===== config.mk =====
export PLATFORM = ihp-sg13g2
export DESIGN_NAME = elevator_dispatcher
export DESIGN_NICKNAME = d
export VERILOG_FILES = /design/src/rtl/elevator_pkg.sv /design/src/rtl/elevator_req_scan.sv /design/src/rtl/elevator_dispatcher.sv
export SDC_FILE = /design/constraint.sdc
export NUM_CORES = 1
export LEC_CHECK = 0
export ABC_AREA = 0
export BUFFER_PORTS_ARGS = -buffer_cell sg13g2_buf_2
export CAP_MARGIN = 20
export CORE_UTILIZATION = 56
export CTS_CLUSTER_DIAMETER = 60
export DETAILED_ROUTE_END_ITERATION = 16
export PLACE_DENSITY = 0.82
export SKIP_CTS_REPAIR_TIMING = 1
export SYNTH_ARGS = -nofsm -noshare
export SYNTH_HDL_FRONTEND = slang
export SYNTH_SLANG_ARGS = --single-unit

===== constraint.sdc =====
create_clock -name clk -period 1.96 [get_ports clk]
set_clock_uncertainty 0.05 [all_clocks]
set_input_delay 0.588 -clock clk [delete_from_list [all_inputs] [get_ports clk]]
set_output_delay 0.588 -clock clk [all_outputs]
set_load 0.01 [all_outputs]

===== src/rtl/elevator_pkg.sv =====
// Shared status encoding and floor geometry for the elevator dispatcher slice.
package elevator_pkg;

  localparam int NUM_FLOORS = 8;
  localparam int FLOOR_W    = 3;

  typedef enum logic [3:0] {
    IDLE       = 4'd0,
    MOVE_UP    = 4'd1,
    MOVE_DOWN  = 4'd2,
    DOOR_OPEN  = 4'd7,
    DOOR_CLOSE = 4'd8
  } status_t;

endpackage


===== src/rtl/elevator_req_scan.sv =====
// Combinational request scan: demand above/below the car and collective stop rules.
module elevator_req_scan
  import elevator_pkg::*;
(
  input  logic [NUM_FLOORS-1:0] pend,
  input  logic [NUM_FLOORS-1:0] upcall,
  input  logic [NUM_FLOORS-1:0] downcall,
  input  logic [NUM_FLOORS-1:0] floor_btn,
  input  logic [FLOOR_W-1:0]    floor,
  input  logic                  dir_up,
  output logic                  above,
  output logic                  below,
  output logic                  stop_up,
  output logic                  stop_down,
  output logic                  go_up
);

  logic [NUM_FLOORS-1:0] above_mask;
  logic [NUM_FLOORS-1:0] below_mask;

  // Shifting out past the top bit makes both masks empty at the boundary floors.
  assign above_mask = {{(NUM_FLOORS-1){1'b1}}, 1'b0} << floor;
  assign below_mask = ~({NUM_FLOORS{1'b1}} << floor);

  assign above     = |(pend & above_mask);
  assign below     = |(pend & below_mask);
  assign stop_up   = floor_btn[floor] | upcall[floor]   | (downcall[floor] & ~above);
  assign stop_down = floor_btn[floor] | downcall[floor] | (upcall[floor]   & ~below);
  assign go_up     = above & (dir_up | ~below);

endmodule


===== src/rtl/elevator_dispatcher.sv =====
// Collective (SCAN) elevator scheduler: travel/door counters and the dispatch FSM.
module elevator_dispatcher
  import elevator_pkg::*;
#(
  parameter int TRAVEL_CYCLES = 4,
  parameter int DOOR_CYCLES   = 3
) (
  input  logic                  clk,
  input  logic                  rst,
  input  logic [NUM_FLOORS-1:0] upcall,
  input  logic [NUM_FLOORS-1:0] downcall,
  input  logic [NUM_FLOORS-1:0] floor_btn,
  output logic [FLOOR_W-1:0]    floor,
  output logic [3:0]            status,
  output logic                  dir_up,
  output logic                  door_open
);

  localparam int TCW = (TRAVEL_CYCLES > 1) ? $clog2(TRAVEL_CYCLES) : 1;
  localparam int DCW = (DOOR_CYCLES > 1) ? $clog2(DOOR_CYCLES) : 1;
  localparam logic [TCW-1:0] TLAST = TCW'(TRAVEL_CYCLES - 1);
  localparam logic [DCW-1:0] DLAST = DCW'(DOOR_CYCLES - 1);
  localparam logic [FLOOR_W-1:0] TOP_FLOOR = FLOOR_W'(NUM_FLOORS - 1);

  status_t              state;
  logic [FLOOR_W-1:0]   floor_q;
  logic                 dir_q;
  logic                 door_q;
  logic [TCW-1:0]       tcnt;
  logic [DCW-1:0]       dcnt;
  logic                 arrive;
  logic [NUM_FLOORS-1:0] pend;
  logic                 above, below, stop_up, stop_down, go_up;

  assign pend = upcall | downcall | floor_btn;

  elevator_req_scan u_scan (
    .pend      (pend),
    .upcall    (upcall),
    .downcall  (downcall),
    .floor_btn (floor_btn),
    .floor     (floor_q),
    .dir_up    (dir_q),
    .above     (above),
    .below     (below),
    .stop_up   (stop_up),
    .stop_down (stop_down),
    .go_up     (go_up)
  );

  always_ff @(posedge clk) begin
    if (rst) begin
      state   <= IDLE;
      floor_q <= '0;
      dir_q   <= 1'b1;
      door_q  <= 1'b0;
      tcnt    <= '0;
      dcnt    <= '0;
      arrive  <= 1'b0;
    end else begin
      case (state)
        IDLE: begin
          if (pend[floor_q]) begin
            state  <= DOOR_OPEN;
            door_q <= 1'b1;
            dcnt   <= '0;
          end else if (go_up) begin
            state <= MOVE_UP;
            dir_q <= 1'b1;
          end else if (below) begin
            state <= MOVE_DOWN;
            dir_q <= 1'b0;
          end
        end
        MOVE_UP: begin
          // After each floor step, one cycle judges the new floor before moving on.
          if (arrive) begin
            arrive <= 1'b0;
            if (stop_up) begin
              state  <= DOOR_OPEN;
              door_q <= 1'b1;
              dcnt   <= '0;
            end else if (!above) begin
              state <= IDLE;
            end
          end else if (tcnt == TLAST) begin
            tcnt   <= '0;
            arrive <= 1'b1;
            if (floor_q != TOP_FLOOR) floor_q <= floor_q + FLOOR_W'(1);
          end else begin
            tcnt <= tcnt + TCW'(1);
          end
        end
        MOVE_DOWN: begin
          if (arrive) begin
            arrive <= 1'b0;
            if (stop_down) begin
              state  <= DOOR_OPEN;
              door_q <= 1'b1;
              dcnt   <= '0;
            end else if (!below) begin
              state <= IDLE;
            end
          end else if (tcnt == TLAST) begin
            tcnt   <= '0;
            arrive <= 1'b1;
            if (floor_q != '0) floor_q <= floor_q - FLOOR_W'(1);
          end else begin
            tcnt <= tcnt + TCW'(1);
          end
        end
        DOOR_OPEN: begin
          if (dcnt == DLAST) begin
            state  <= DOOR_CLOSE;
            door_q <= 1'b0;
            dcnt   <= '0;
          end else begin
            dcnt <= dcnt + DCW'(1);
          end
        end
        DOOR_CLOSE: state <= IDLE;
        default:    state <= IDLE;
      endcase
    end
  end

  assign floor     = floor_q;
  assign status    = state;
  assign dir_up    = dir_q;
  assign door_open = door_q;

endmodule


Yosys cells after proc, flatten, opt, wreduce, memory -nomap -nowiden --
Index checks and enable logic that the tools add are counted.
Operators by class: add/subtract/negate cells 4, $mul 0, div/mod/pow operators 0, magnitude comparators 1, eq/ne operators 21, shift-type cells 2, muxes and demuxes 45, bitwise logic cells 17, reduce and logical (&&, ||, !) cells 14
Operators by type and width (count):
- two-way mux 4 bit | 10
- != test 2 bit (second input constant) | 12
- two-way mux 3 bit | 6
- bitwise AND 8 bit | 2
- OR 8 bit | 2
- one-hot mux 4 bit (4 select lines) | 1
- OR reduction 8 bit | 2
- << shifter 8 x 3 -> 8 bit (first input constant) | 2
- two-way mux 1 bit | 14
- two-way mux 2 bit | 7
- AND reduction 7 bit | 2
- binary-select mux 1 bit (select 3 bit) | 4
- AND reduction 6 bit | 2
- != test 3 bit (second input constant) | 3
- NOT 8 bit | 1
- one-hot mux 2 bit (4 select lines) | 1
- one-hot mux 3 bit (2 select lines) | 1
- OR 1 bit | 5
- adder 2 x 1 -> 2 bit (second input constant) | 2
- equality test 2 bit (second input constant) | 2
- equality test 4 x 1 -> 1 bit (second input constant) | 1
- equality test 4 x 2 -> 1 bit (second input constant) | 1
- equality test 4 x 3 -> 1 bit (second input constant) | 1
- logical NOT 4 bit | 1
- other kinds (13) | 19
Storage, ports and cells: register bits 14, bits in latches 0, RAM bits 0, bits in read-only memories 0, input port bits 26, logic and storage cells 111, memories 0

Logic depth before layout (Yosys ltp) --
Gate-level depths: netlist of the first run.
depth in word-level cells 10, depth in mapped cells 10

By module --
A second synthesis of the first run with hierarchy kept.
Second synthesis, totals: cells, all modules 168, area, all modules 2432.8 sq um
Modules (own cells, without submodules):
- elevator_dispatcher | instances 1, cells an instance 123, area an instance 1777.9 sq um
- elevator_req_scan | instances 1, cells an instance 45, area an instance 654.9 sq um

Least setup slack after synthesis of the first run --
Ideal clock, no wire load.
kind input -> register, start input downcall[6], end register state[1] (netlist: status[1]), library setup time 139 ps, data arrival time 1557 ps, required time 1771 ps, path slack 214 ps, stages 8, buffers on the path 0, path through nor3_1 o21ai_1 a221oi_1 o21ai_1 o21ai_1 or2_1 a221oi_1 a221oi_1
Between the ends: cells in the longest elaborated chain, start to end 10, elaborated cells between the ends (all ways) 30
Ends and longest elaborated chain:
- start, declared | line elevator_dispatcher.sv:11 | input logic [NUM_FLOORS-1:0] downcall,
- OR 8 bit (2 in series) | line elevator_dispatcher.sv:35 | assign pend = upcall | downcall | floor_btn;
- bitwise AND 8 bit, on equally long branches | line elevator_req_scan.sv:26, elevator_req_scan.sv:25
- OR reduction 8 bit, on equally long branches | line elevator_req_scan.sv:26, elevator_req_scan.sv:25
- NOT 1 bit, on equally long branches | line elevator_req_scan.sv:28, elevator_req_scan.sv:29, elevator_req_scan.sv:27
- bitwise AND 1 bit (tied with other cells) | line elevator_req_scan.sv:28 | assign stop_down = floor_btn[floor] | downcall[floor] | (upcall[floor] & ~below);
- OR 1 bit (tied with other cells) | line elevator_req_scan.sv:28
- two-way mux 4 bit, on equally long branches | line elevator_dispatcher.sv:97, elevator_dispatcher.sv:67, elevator_dispatcher.sv:79
- two-way mux 4 bit, on equally long branches | line elevator_dispatcher.sv:95, elevator_dispatcher.sv:63, elevator_dispatcher.sv:77
- one-hot mux 4 bit (4 select lines) | line elevator_dispatcher.sv:61 | case (state)
- end signal, assigned | line elevator_dispatcher.sv:64 | state <= DOOR_OPEN;
- end signal, assigned | line elevator_dispatcher.sv:98 | state <= DOOR_OPEN;
- end signal, assigned | line elevator_dispatcher.sv:102 | state <= IDLE;
- end, declared | line elevator_dispatcher.sv:25 | status_t state;
Parallel ways exist; a longest one is shown, timed or not. The select of a mux whose other input is x is not followed. A chain may end at the register's enable or synchronous reset.

Final worst setup path of the first run --
Same ends and word-level chain as after synthesis.

==> reports/metrics.cfg, run 1 <==
[status]
status = complete, no violations

[cts]
path_clk_slew_ns = 0.08
root_buffer = buf_2
cts_buffers = 3
cts_buffer_depth = 2
cts_tree = built
cts_sinks = 14
htree_levels = 1
clkLatencyLatePin_ns = 0.18

[synthesis]
yosysSeqAreaShare = 0.283
synthCells = 172
synth_area_leaders = dfrbpq_1 (28%), mux4_1 (9.4%), o21ai_1 (7.1%)
synth_top_area_cell = dfrbpq_1
yosys_warnings = 1
yosysUniqueCellTypes = 31
syn_area_mm2 = 0.00242
ys_ff_latch = 14
synth.avg_cell_area_um2 = 14.1
synth_top_area_share = 0.283

[worst_setup_path]
r2r-end = status[1]
r2r_cells = 10
cp.arrival_ns = 1.86
required_ns = 1.95
slowest_delay_ns = 0.19
crit_family = compound AO/OA/AOI/OAI gates
start_kind = input port
crit_buf_inv = 1
critPathCaptureType = flop
r2r_slack_ns = 0.21
r2r-start = floor[1]
critPathKind = in2reg
cp_max_fo = 5
cp_slowest_cell = nor3_1
path_cells = buf_2 -> nor3_1 -> o21ai_1 -> a221oi_1 -> o21ai_1 -> o21ai_1 -> or2_1 -> a221oi_1 -> a221oi_1

[die]
dieArea_mm2 = 0.0102
num_rows = 17
die-width_um = 101
core_area_mm2 = 0.00419
die_height_um = 101
initial_utilization = 0.577
tapCellCount = 0
io_pins = 35

[final_layout]
nets = 254
area_delta_synth_final_pct = 15.9
postLayoutCellArea_mm2 = 0.00281
final_cells = 226
antenna_cells = 0
drive_gt1_frac = 0.195

[sta]
drv_fanout = 0
worst_slew_pin_slew_ns = 0.235
slew_violations = 0
worst_slack_ns = 0.0912
timing.final.crit_share = 0.953
max_freq_mhz = 535
max-slew-margin-rel = 0.906
setup_viol = 0
finalHoldViolCount = 0
period_needed_ns = 1.87

[placed_design]
post-place-cells = 222
placed_area_mm2 = 0.00276
io_buffers = 34
place_hpwl_um = 4390
place.gp.congestion = 0.453
detailedPlace.worstSlack_ns = -0.0449

[global_route]
antenna_found_initial = 0
grt_busiest_layer = Metal2
use_metal3 = 0.104
grt_util_all_layers = 0.0746
grt_max_degree = 9
grt-ovfl-total = 0
grt_use_metal2 = 0.207
grt_first_pass_wirelength_um = 8310
grt.metal4_usage = 0.000997
grt_pass1_vias = 1366

[route]
via_per_inst = 6.52
antenna_left = 0
drcViolationCount = 0
wirelength_um = 5230
drt_iter0_drc = 93
vias = 1473
wl_per_cell_um = 23.1
first_pass_iters = 4

[power_and_ir_drop]
p_per_area_mw_per_mm2 = 356
p_leak_nw = 94.9
peakVddDrop_uv = 2220

[min_path]
worstHoldPathType = reg2reg
hold_end = status[3]
hold_path_depth = 1
hp-start = status[3]

[run]
drv_cap = 0

[worst reg2reg max path, stage delays in order, from the launching register on]
cell	delay, ns
dfrbpq_2	0.29
buf_1	0.16
buf_1	0.15
nand2_1	0.09
a21oi_1	0.10
a21o_1	0.15
nand2_2	0.09
o21ai_1	0.15
or2_1	0.11
a221oi_1	0.09
a221oi_1	0.18
[layer usage]
metal	routed length, um	vias up	share of wire
Metal1	-	729	-
Metal2	2900	675	0.55
Metal3	2020	69	0.39
Metal4	310	0	0.059
Metal5	0	-	0
[metrics by stage]
step	util	TNS [ns]	hold WS (ns)	power, mW
2_1_floorplan	-	0	0.263	0.807
3_3_place_gp	0.657	0	0.280	0.889
6_report	0.669	0	0.309	1.00
3_5_place_dp	0.657	-0.0637	0.288	0.906
5_1_grt	0.669	-0.00610	0.343	1.05
4_1_cts	0.664	0	0.313	0.991
[area by class of cell]
type	count	area (um2)
sequential	14	689
inverter	11	59.9
multi-input combinational	140	1550
clock buffer	3	27.2
timing repair buffer	44	381
tie	14	102
fill	238	1390
[worst max-delay path by stage]
stage | startpoint | endpoint | slack [ns] | cells after the start
after floorplan | downcall[6] | status[1] | 0.21 | 8
after global placement | downcall[7] | status[1] | 0.04 | 9
after detailed placement | downcall[6] | status[1] | -0.04 | 9
after CTS | floor[1] | status[1] | 0.08 | 10
after global routing | downcall[6] | status[1] | -0.006 | 9
final | downcall[6] | status[1] | 0.09 | 9
[synth_stat cells]
master / instances
tiehi: 1
or2_1: 6
and2_1: 3
nor2_2: 2
buf_16: 1
nor2_1: 12
nand3b_1: 1
a22oi_1: 6
nand2b_1: 7
nor2b_2: 1
a21o_1: 3
mux2_1: 5
buf_2: 1
and3_1: 1
nand3_1: 6
or3_1: 5
xnor2_1: 1
a21oi_1: 14
xor2_1: 1
nand2_1: 16
o21ai_1: 19
nand4_1: 2
a221oi_1: 5
buf_1: 1
dfrbpq_1: 14
mux4_1: 6
nor3_1: 7
buf_8: 3
nor4_1: 1
nor2b_1: 10
inv_1: 11
[logic make-up (layout without fill, tap and decap cells)]
kind of cell / count (synthesis) / count (layout) / synth area share
buffers and inverters: 17 / 58 / 0.0794
and+or+nand+nor: 80 / 80 / 0.294
DFF: 14 / 14 / 0.283
xor gates and xnor gates: 2 / 2 / 0.0120
AOI/OAI and AO/OA: 47 / 47 / 0.196
other: 1 / 14 / 0.00300
muxes: 11 / 11 / 0.132
[cells in the final DEF (no fill, tap or decap), types with 2 or more instances in the layout]
cell type,synthesis,routed
a221oi_1,5,5
nor3_1,7,6
nor2_2,2,2
buf_2,1,37
nand4_1,2,2
nand2b_1,7,7
o21ai_1,19,19
nand3_1,6,6
a21o_1,3,3
buf_1,1,10
inv_1,11,11
mux4_1,6,6
a22oi_1,6,6
nand2_1,16,15
nor2_1,12,12
or3_1,5,5
and2_1,3,3
nor2b_1,10,10
dfrbpq_2,0,2
or2_1,6,6
a21oi_1,14,14
tiehi,1,14
dfrbpq_1,14,12
mux2_1,5,5
[sequential cells by signal, summed over array words and instances (netlist names)]
signal	count
arrive	1
door_open	1
tcnt	2
dir_up	1
status	4
dcnt	2
floor	3
[power by group]
group	total (mW)	switching, mW	internal, mW
sequential	0.491	0.0400	0.451
clock	0.0911	0.0600	0.0310
combinational	0.418	0.223	0.195
total	1.00	0.323	0.677
Power figures use the tool's default switching activity.
==> run 2, diff against run 1 <==
--- a/config.mk
+++ b/config.mk
@@ -15,4 +15,5 @@
 export SKIP_CTS_REPAIR_TIMING = 1
 export SYNTH_ARGS = -nofsm -noshare
 export SYNTH_HDL_FRONTEND = slang
+export SYNTH_HIERARCHICAL = 1
 export SYNTH_SLANG_ARGS = --single-unit
==> run 2 against run 1 <==
The run now ends with setup timing unresolved. Via count is 11% higher. Clock power fell by 8.2%. Total power down 0.82%. Wire length grew 18%. Maximum frequency down 10%. Critical path depth grew 4. Register-to-register slack worse by 0.19 ns. Non-clock buffer count up 51. Sequential share of layout area is 3.6 points lower. Synthesized cell count down 2.3%. Worst hold slack worse by 0.040 ns. Count of clock-buffer cells in the layout is the same. Critical path type unchanged.
==> reports/metrics.cfg, run 2 <==
[sta]
drv_fanout = 0
finalHoldViolCount = 0
worst_slew_pin_slew_ns = 0.238
whs_ns = 0.269
slew_violations = 0
period_needed_ns = 2.08
timing.final.crit_share = 1.06
max-slew-margin-rel = 0.905
setup_viol = 8
max_freq_mhz = 480
setup_tns_ns = -0.815
rsz0062_at_grt = true
worst_slack_ns = -0.123

[final_layout]
nFillCells = 187
fin_util = 0.782
area_delta_synth_final_pct = 34.8
largest_reg_flops = 4
layout_common_cells = buf_1 (59), buf_2 (35), o21ai_1 (16)
drive_gt1_frac = 0.205
layout_commonest_cell = buf_1
nets = 301
final_cells = 273
antenna_cells = 0

[synthesis]
yosys.area_share.simple = 0.292
synth_comb_area_leader = simple AND/OR/NAND/NOR gates
yosys_warnings = 4
syn_area_mm2 = 0.00243
muxShareOfSynthArea = 0.110
synth.avg_cell_area_um2 = 14.5
ys_ff_latch = 14
synthXorXnorAreaFrac = 0.0418
synth_top_area_cell = dfrbpq_1
yosysUniqueCellTypes = 35
synthFlopType = dfrbpq_1
synth_area_leaders = dfrbpq_1 (28%), mux4_1 (9.4%), o21ai_1 (6.0%)
synth_compound_area_frac = 0.192
synthTopCellsByCount = nor2_1 (16), o21ai_1 (16), dfrbpq_1 (14), nor2b_1 (13), inv_1 (12)
synthCells = 168
synth_top_area_share = 0.282
yosysSeqAreaShare = 0.282

[cts]
htree_levels = 1
cts_buffers = 3
path_clk_slew_ns = 0.08
cts_buffer_depth = 2
root_buffer = buf_2
cts_tree = built
cts_sinks = 14
clkLatencyLatePin_ns = 0.17

[route]
metal2Wirelength_um = 3170
antenna_left = 0
drcViolationCount = 0
drt_iter0_drc = 149
wirelength_um = 6180
routed-wl-metal3_um = 2270
via_per_inst = 6.00
vias = 1638
wl_per_cell_um = 22.6
first_pass_iters = 4
route.metal4.wl_um = 741

[status]
status = finished, violations left
violations = setup timing

[placed_design]
place.gp.congestion = 0.467
io_buffers = 34
post-place-cells = 258
place_hpwl_um = 4950

[die]
initial_utilization = 0.580
die-width_um = 101
tapCellCount = 0
dieArea_mm2 = 0.0102
num_rows = 17
die_height_um = 101
io_pins = 35
core_area_mm2 = 0.00419

[worst_setup_path]
crit_path_end = status[1]
r2r_cells = 11
cp.arrival_ns = 2.06
slowest_delay_ns = 0.18
start_kind = input port
path_cells = buf_8 -> or3_1 -> buf_2 -> nand2b_1 -> a21oi_2 -> o21ai_1 -> nand2_2 -> o21ai_1 -> nor2b_1 -> a22oi_1 -> o21ai_1 -> or2_2 -> a221oi_1
critPathKind = in2reg
cpMostUsedCell = o21ai_1
r2r-end = status[1]
cp_slowest_cell = o21ai_1
r2r-start = floor[0]
required_ns = 1.94
cp_max_fo = 4
critPathCaptureType = flop
r2r_slack_ns = 0.02
crit_start = floor_btn[1]

[global_route]
grt_pass1_vias = 1548
grt_busiest_layer = Metal2
grt_util_all_layers = 0.0799
grt_use_metal2 = 0.222
grt_max_degree = 9
grt.metal4_usage = 0.00709
grt_first_pass_wirelength_um = 9400
use_metal3 = 0.108
grt-ovfl-total = 0
antenna_found_initial = 0

[power_and_ir_drop]
p_leak_nw = 78.4
p_per_area_mw_per_mm2 = 302
peakVddDrop_uv = 7010

[run]
drv_cap = 0

[min_path]
worstHoldPathType = reg2reg

-- run 2: stage by stage --
stage | power (mW) | worst slack (ns) | instance area (um2)
6_report | 0.992 | -0.123 | 3280
3_3_place_gp | 0.866 | -0.230 | 3070
4_1_cts | 0.965 | -0.122 | 3100
2_1_floorplan | 0.761 | -0.0238 | 2530
5_1_grt | 1.05 | -0.220 | 3280
3_5_place_dp | 0.886 | -0.312 | 3070
-- run 2: cells by family after synthesis --
family | after synthesis
flip-flops | 14
XOR/XNOR | 7
buffers and inverters | 18
multiplexers | 8
AO/OA/AOI/OAI | 44
other | 1
AND/OR/NAND/NOR | 76
-- run 2: final cells by class --
cell class | instances | area (um2) | area share
tie cells | 14 | 102 | 0.0310
repair buffers | 95 | 813 | 0.248
clock buffers | 3 | 27.2 | 0.00830
inverters | 12 | 67.1 | 0.0205
multi-input cells | 135 | 1580 | 0.483
flip-flops and latches | 14 | 688 | 0.210
-- run 2: how the worst min path moves through the flow --
stage	from	endpoint	slack (ns)	cells past startpoint
final	door_open	door_open	0.27	2
after global routing	door_open	door_open	0.30	2
after CTS	door_open	door_open	0.28	2
after detailed placement	door_open	door_open	0.26	2
after global placement	door_open	door_open	0.25	2
after floorplan	dcnt[0]	dcnt[0]	0.25	2
-- run 2: power by group --
part | total (mW) | switching [mW] | internal, mW
Clock | 0.0836 | 0.0528 | 0.0308
Combinational | 0.422 | 0.218 | 0.203
Sequential | 0.486 | 0.0391 | 0.447
Total | 0.992 | 0.310 | 0.681
-- run 2: worst max-delay path: cells and delay by family --
family                 cells  cell delay [ns]
AO/OA/AOI/OAI              6             0.77
AND/OR/NAND/NOR            5             0.56
buffers and inverters      2             0.15
-- run 2: per-layer routing --
layer   up-vias  share of wire
Metal1      817              -
Metal5        -              0
Metal3      102           0.37
Metal2      719           0.51
Metal4        0           0.12
==> run 3, diff against run 2 <==
--- a/config.mk
+++ b/config.mk
@@ -11,7 +11,8 @@
 export CORE_UTILIZATION = 56
 export CTS_CLUSTER_DIAMETER = 60
 export DETAILED_ROUTE_END_ITERATION = 16
-export PLACE_DENSITY = 0.82
+export PLACE_DENSITY_LB_ADDON = 0.15
+export REMOVE_ABC_BUFFERS = 1
 export SKIP_CTS_REPAIR_TIMING = 1
 export SYNTH_ARGS = -nofsm -noshare
 export SYNTH_HDL_FRONTEND = slang
==> run 3 against run 2 <==
The run still ends with setup timing unresolved. Via count fell by 1.6%. Sequential share of layout area up 0.17 points. Setup slack gained 0.013 ns. Count of clock-buffer cells in the layout stayed put. First-iteration DRC count shrank 4.7%.
==> reports/metrics.cfg, run 3 (synthesis results as in run 2) <==
[power_and_ir_drop]
power.total_mw = 0.985
peakVddDrop_uv = 1980
p_per_area_mw_per_mm2 = 304
p_leak_nw = 83.1

[sta]
period_needed_ns = 2.07
setup_tns_ns = -0.629
rsz0062_at_grt = true
slew_violations = 0
timing.final.crit_share = 1.06
max_freq_mhz = 483
worst_slack_ns = -0.110
max-slew-margin-rel = 0.863
worst_slew_pin_slew_ns = 0.343
drv_fanout = 0
finalHoldViolCount = 0
setup_viol = 7

[route]
first_pass_iters = 4
wirelength_um = 5690
wl_per_cell_um = 21.2
drt_iter0_drc = 142
via_per_inst = 6.01
antenna_left = 0
drcViolationCount = 0
vias = 1612

[worst_setup_path]
cp_max_fo = 4
r2r-start = floor[2]
critPathCaptureType = flop
r2r_cells = 13
critPathKind = in2reg
r2r-end = door_open
r2r_slack_ns = 0
start_kind = input port
required_ns = 1.94
cp.arrival_ns = 2.05
crit_start = downcall[3]

[final_layout]
layout_common_cells = buf_1 (55), buf_2 (36), o21ai_1 (16)
largest_reg_flops = 4
drive_gt1_frac = 0.205
layout_commonest_cell = buf_1
area_delta_synth_final_pct = 33.3
nets = 296
antenna_cells = 0

[die]
die_height_um = 101
tapCellCount = 0
num_rows = 17
die-width_um = 101
core_area_mm2 = 0.00419
dieArea_mm2 = 0.0102
initial_utilization = 0.580
io_pins = 35

[cts]
path_clk_slew_ns = 0.07
clkLatencyLatePin_ns = 0.17
cts_buffer_depth = 2
htree_levels = 1
cts_tree = built
root_buffer = buf_2
cts_sinks = 14
cts_buffers = 3

[placed_design]
detailedPlace.worstSlack_ns = -0.329
place.gp.congestion = 0.562
place_hpwl_um = 4600
io_buffers = 34

[min_path]
worstHoldPathType = reg2reg
hold_end = tcnt[0]
hold_path_depth = 2
hp-start = tcnt[0]

[status]
violations = setup timing
status = finished, violations left

[global_route]
grt_max_degree = 9
grt_util_all_layers = 0.0758
antenna_found_initial = 0
grt-ovfl-total = 0
grt_first_pass_wirelength_um = 8990
grt_pass1_vias = 1527

[run]
drv_cap = 0

[run 3: worst max-delay path: stages]
cell and delay [ns]:
buf_16 0.06, or3_1 0.18, nor2_2 0.11, nand2_2 0.07
a221oi_1 0.11, o21ai_1 0.12, o21ai_1 0.14, nor2b_1 0.07
a22oi_1 0.09, o21ai_1 0.11, buf_2 0.10, or2_2 0.15
a221oi_1 0.15
[run 3: area by class of cell]
class                   instances  area [um2]
tie cells                      14         102
fillers                       165         951
repair buffers                 90         767
multi-input cells             135        1600
inverters                      12        65.3
flip-flops and latches         14         686
clock buffers                   3        27.2
[run 3: layer usage]
layer	wire [um]	part of all wire	global-route usage
Metal3	2280	0.40	0.108
Metal2	3090	0.54	0.206
Metal4	304	0.053	0.00473
Metal5	12	0.0021	0
[run 3: how the worst max path moves through the flow]
stage                           end  slack (ns)
after floorplan           status[1]       -0.09
after global placement      dcnt[0]       -0.20
after detailed placement  status[1]       -0.33
after CTS                 status[1]       -0.13
after global routing      status[0]       -0.20
final                     status[0]       -0.11
[run 3: report_power, final]
part           switching, mW  internal, mW
Combinational          0.223         0.191
Sequential            0.0409         0.447
Clock                 0.0523        0.0308
[run 3: metrics by stage]
step                hold slack (ns)  cells  area [um2]   util
CTS                           0.279    263        3100  0.740
global placement              0.250    260        3080  0.734
finish                        0.296    268        3240  0.773
detailed placement            0.257    260        3080  0.734
global route                  0.316    268        3240  0.773
floorplan                     0.241    175        2400      -
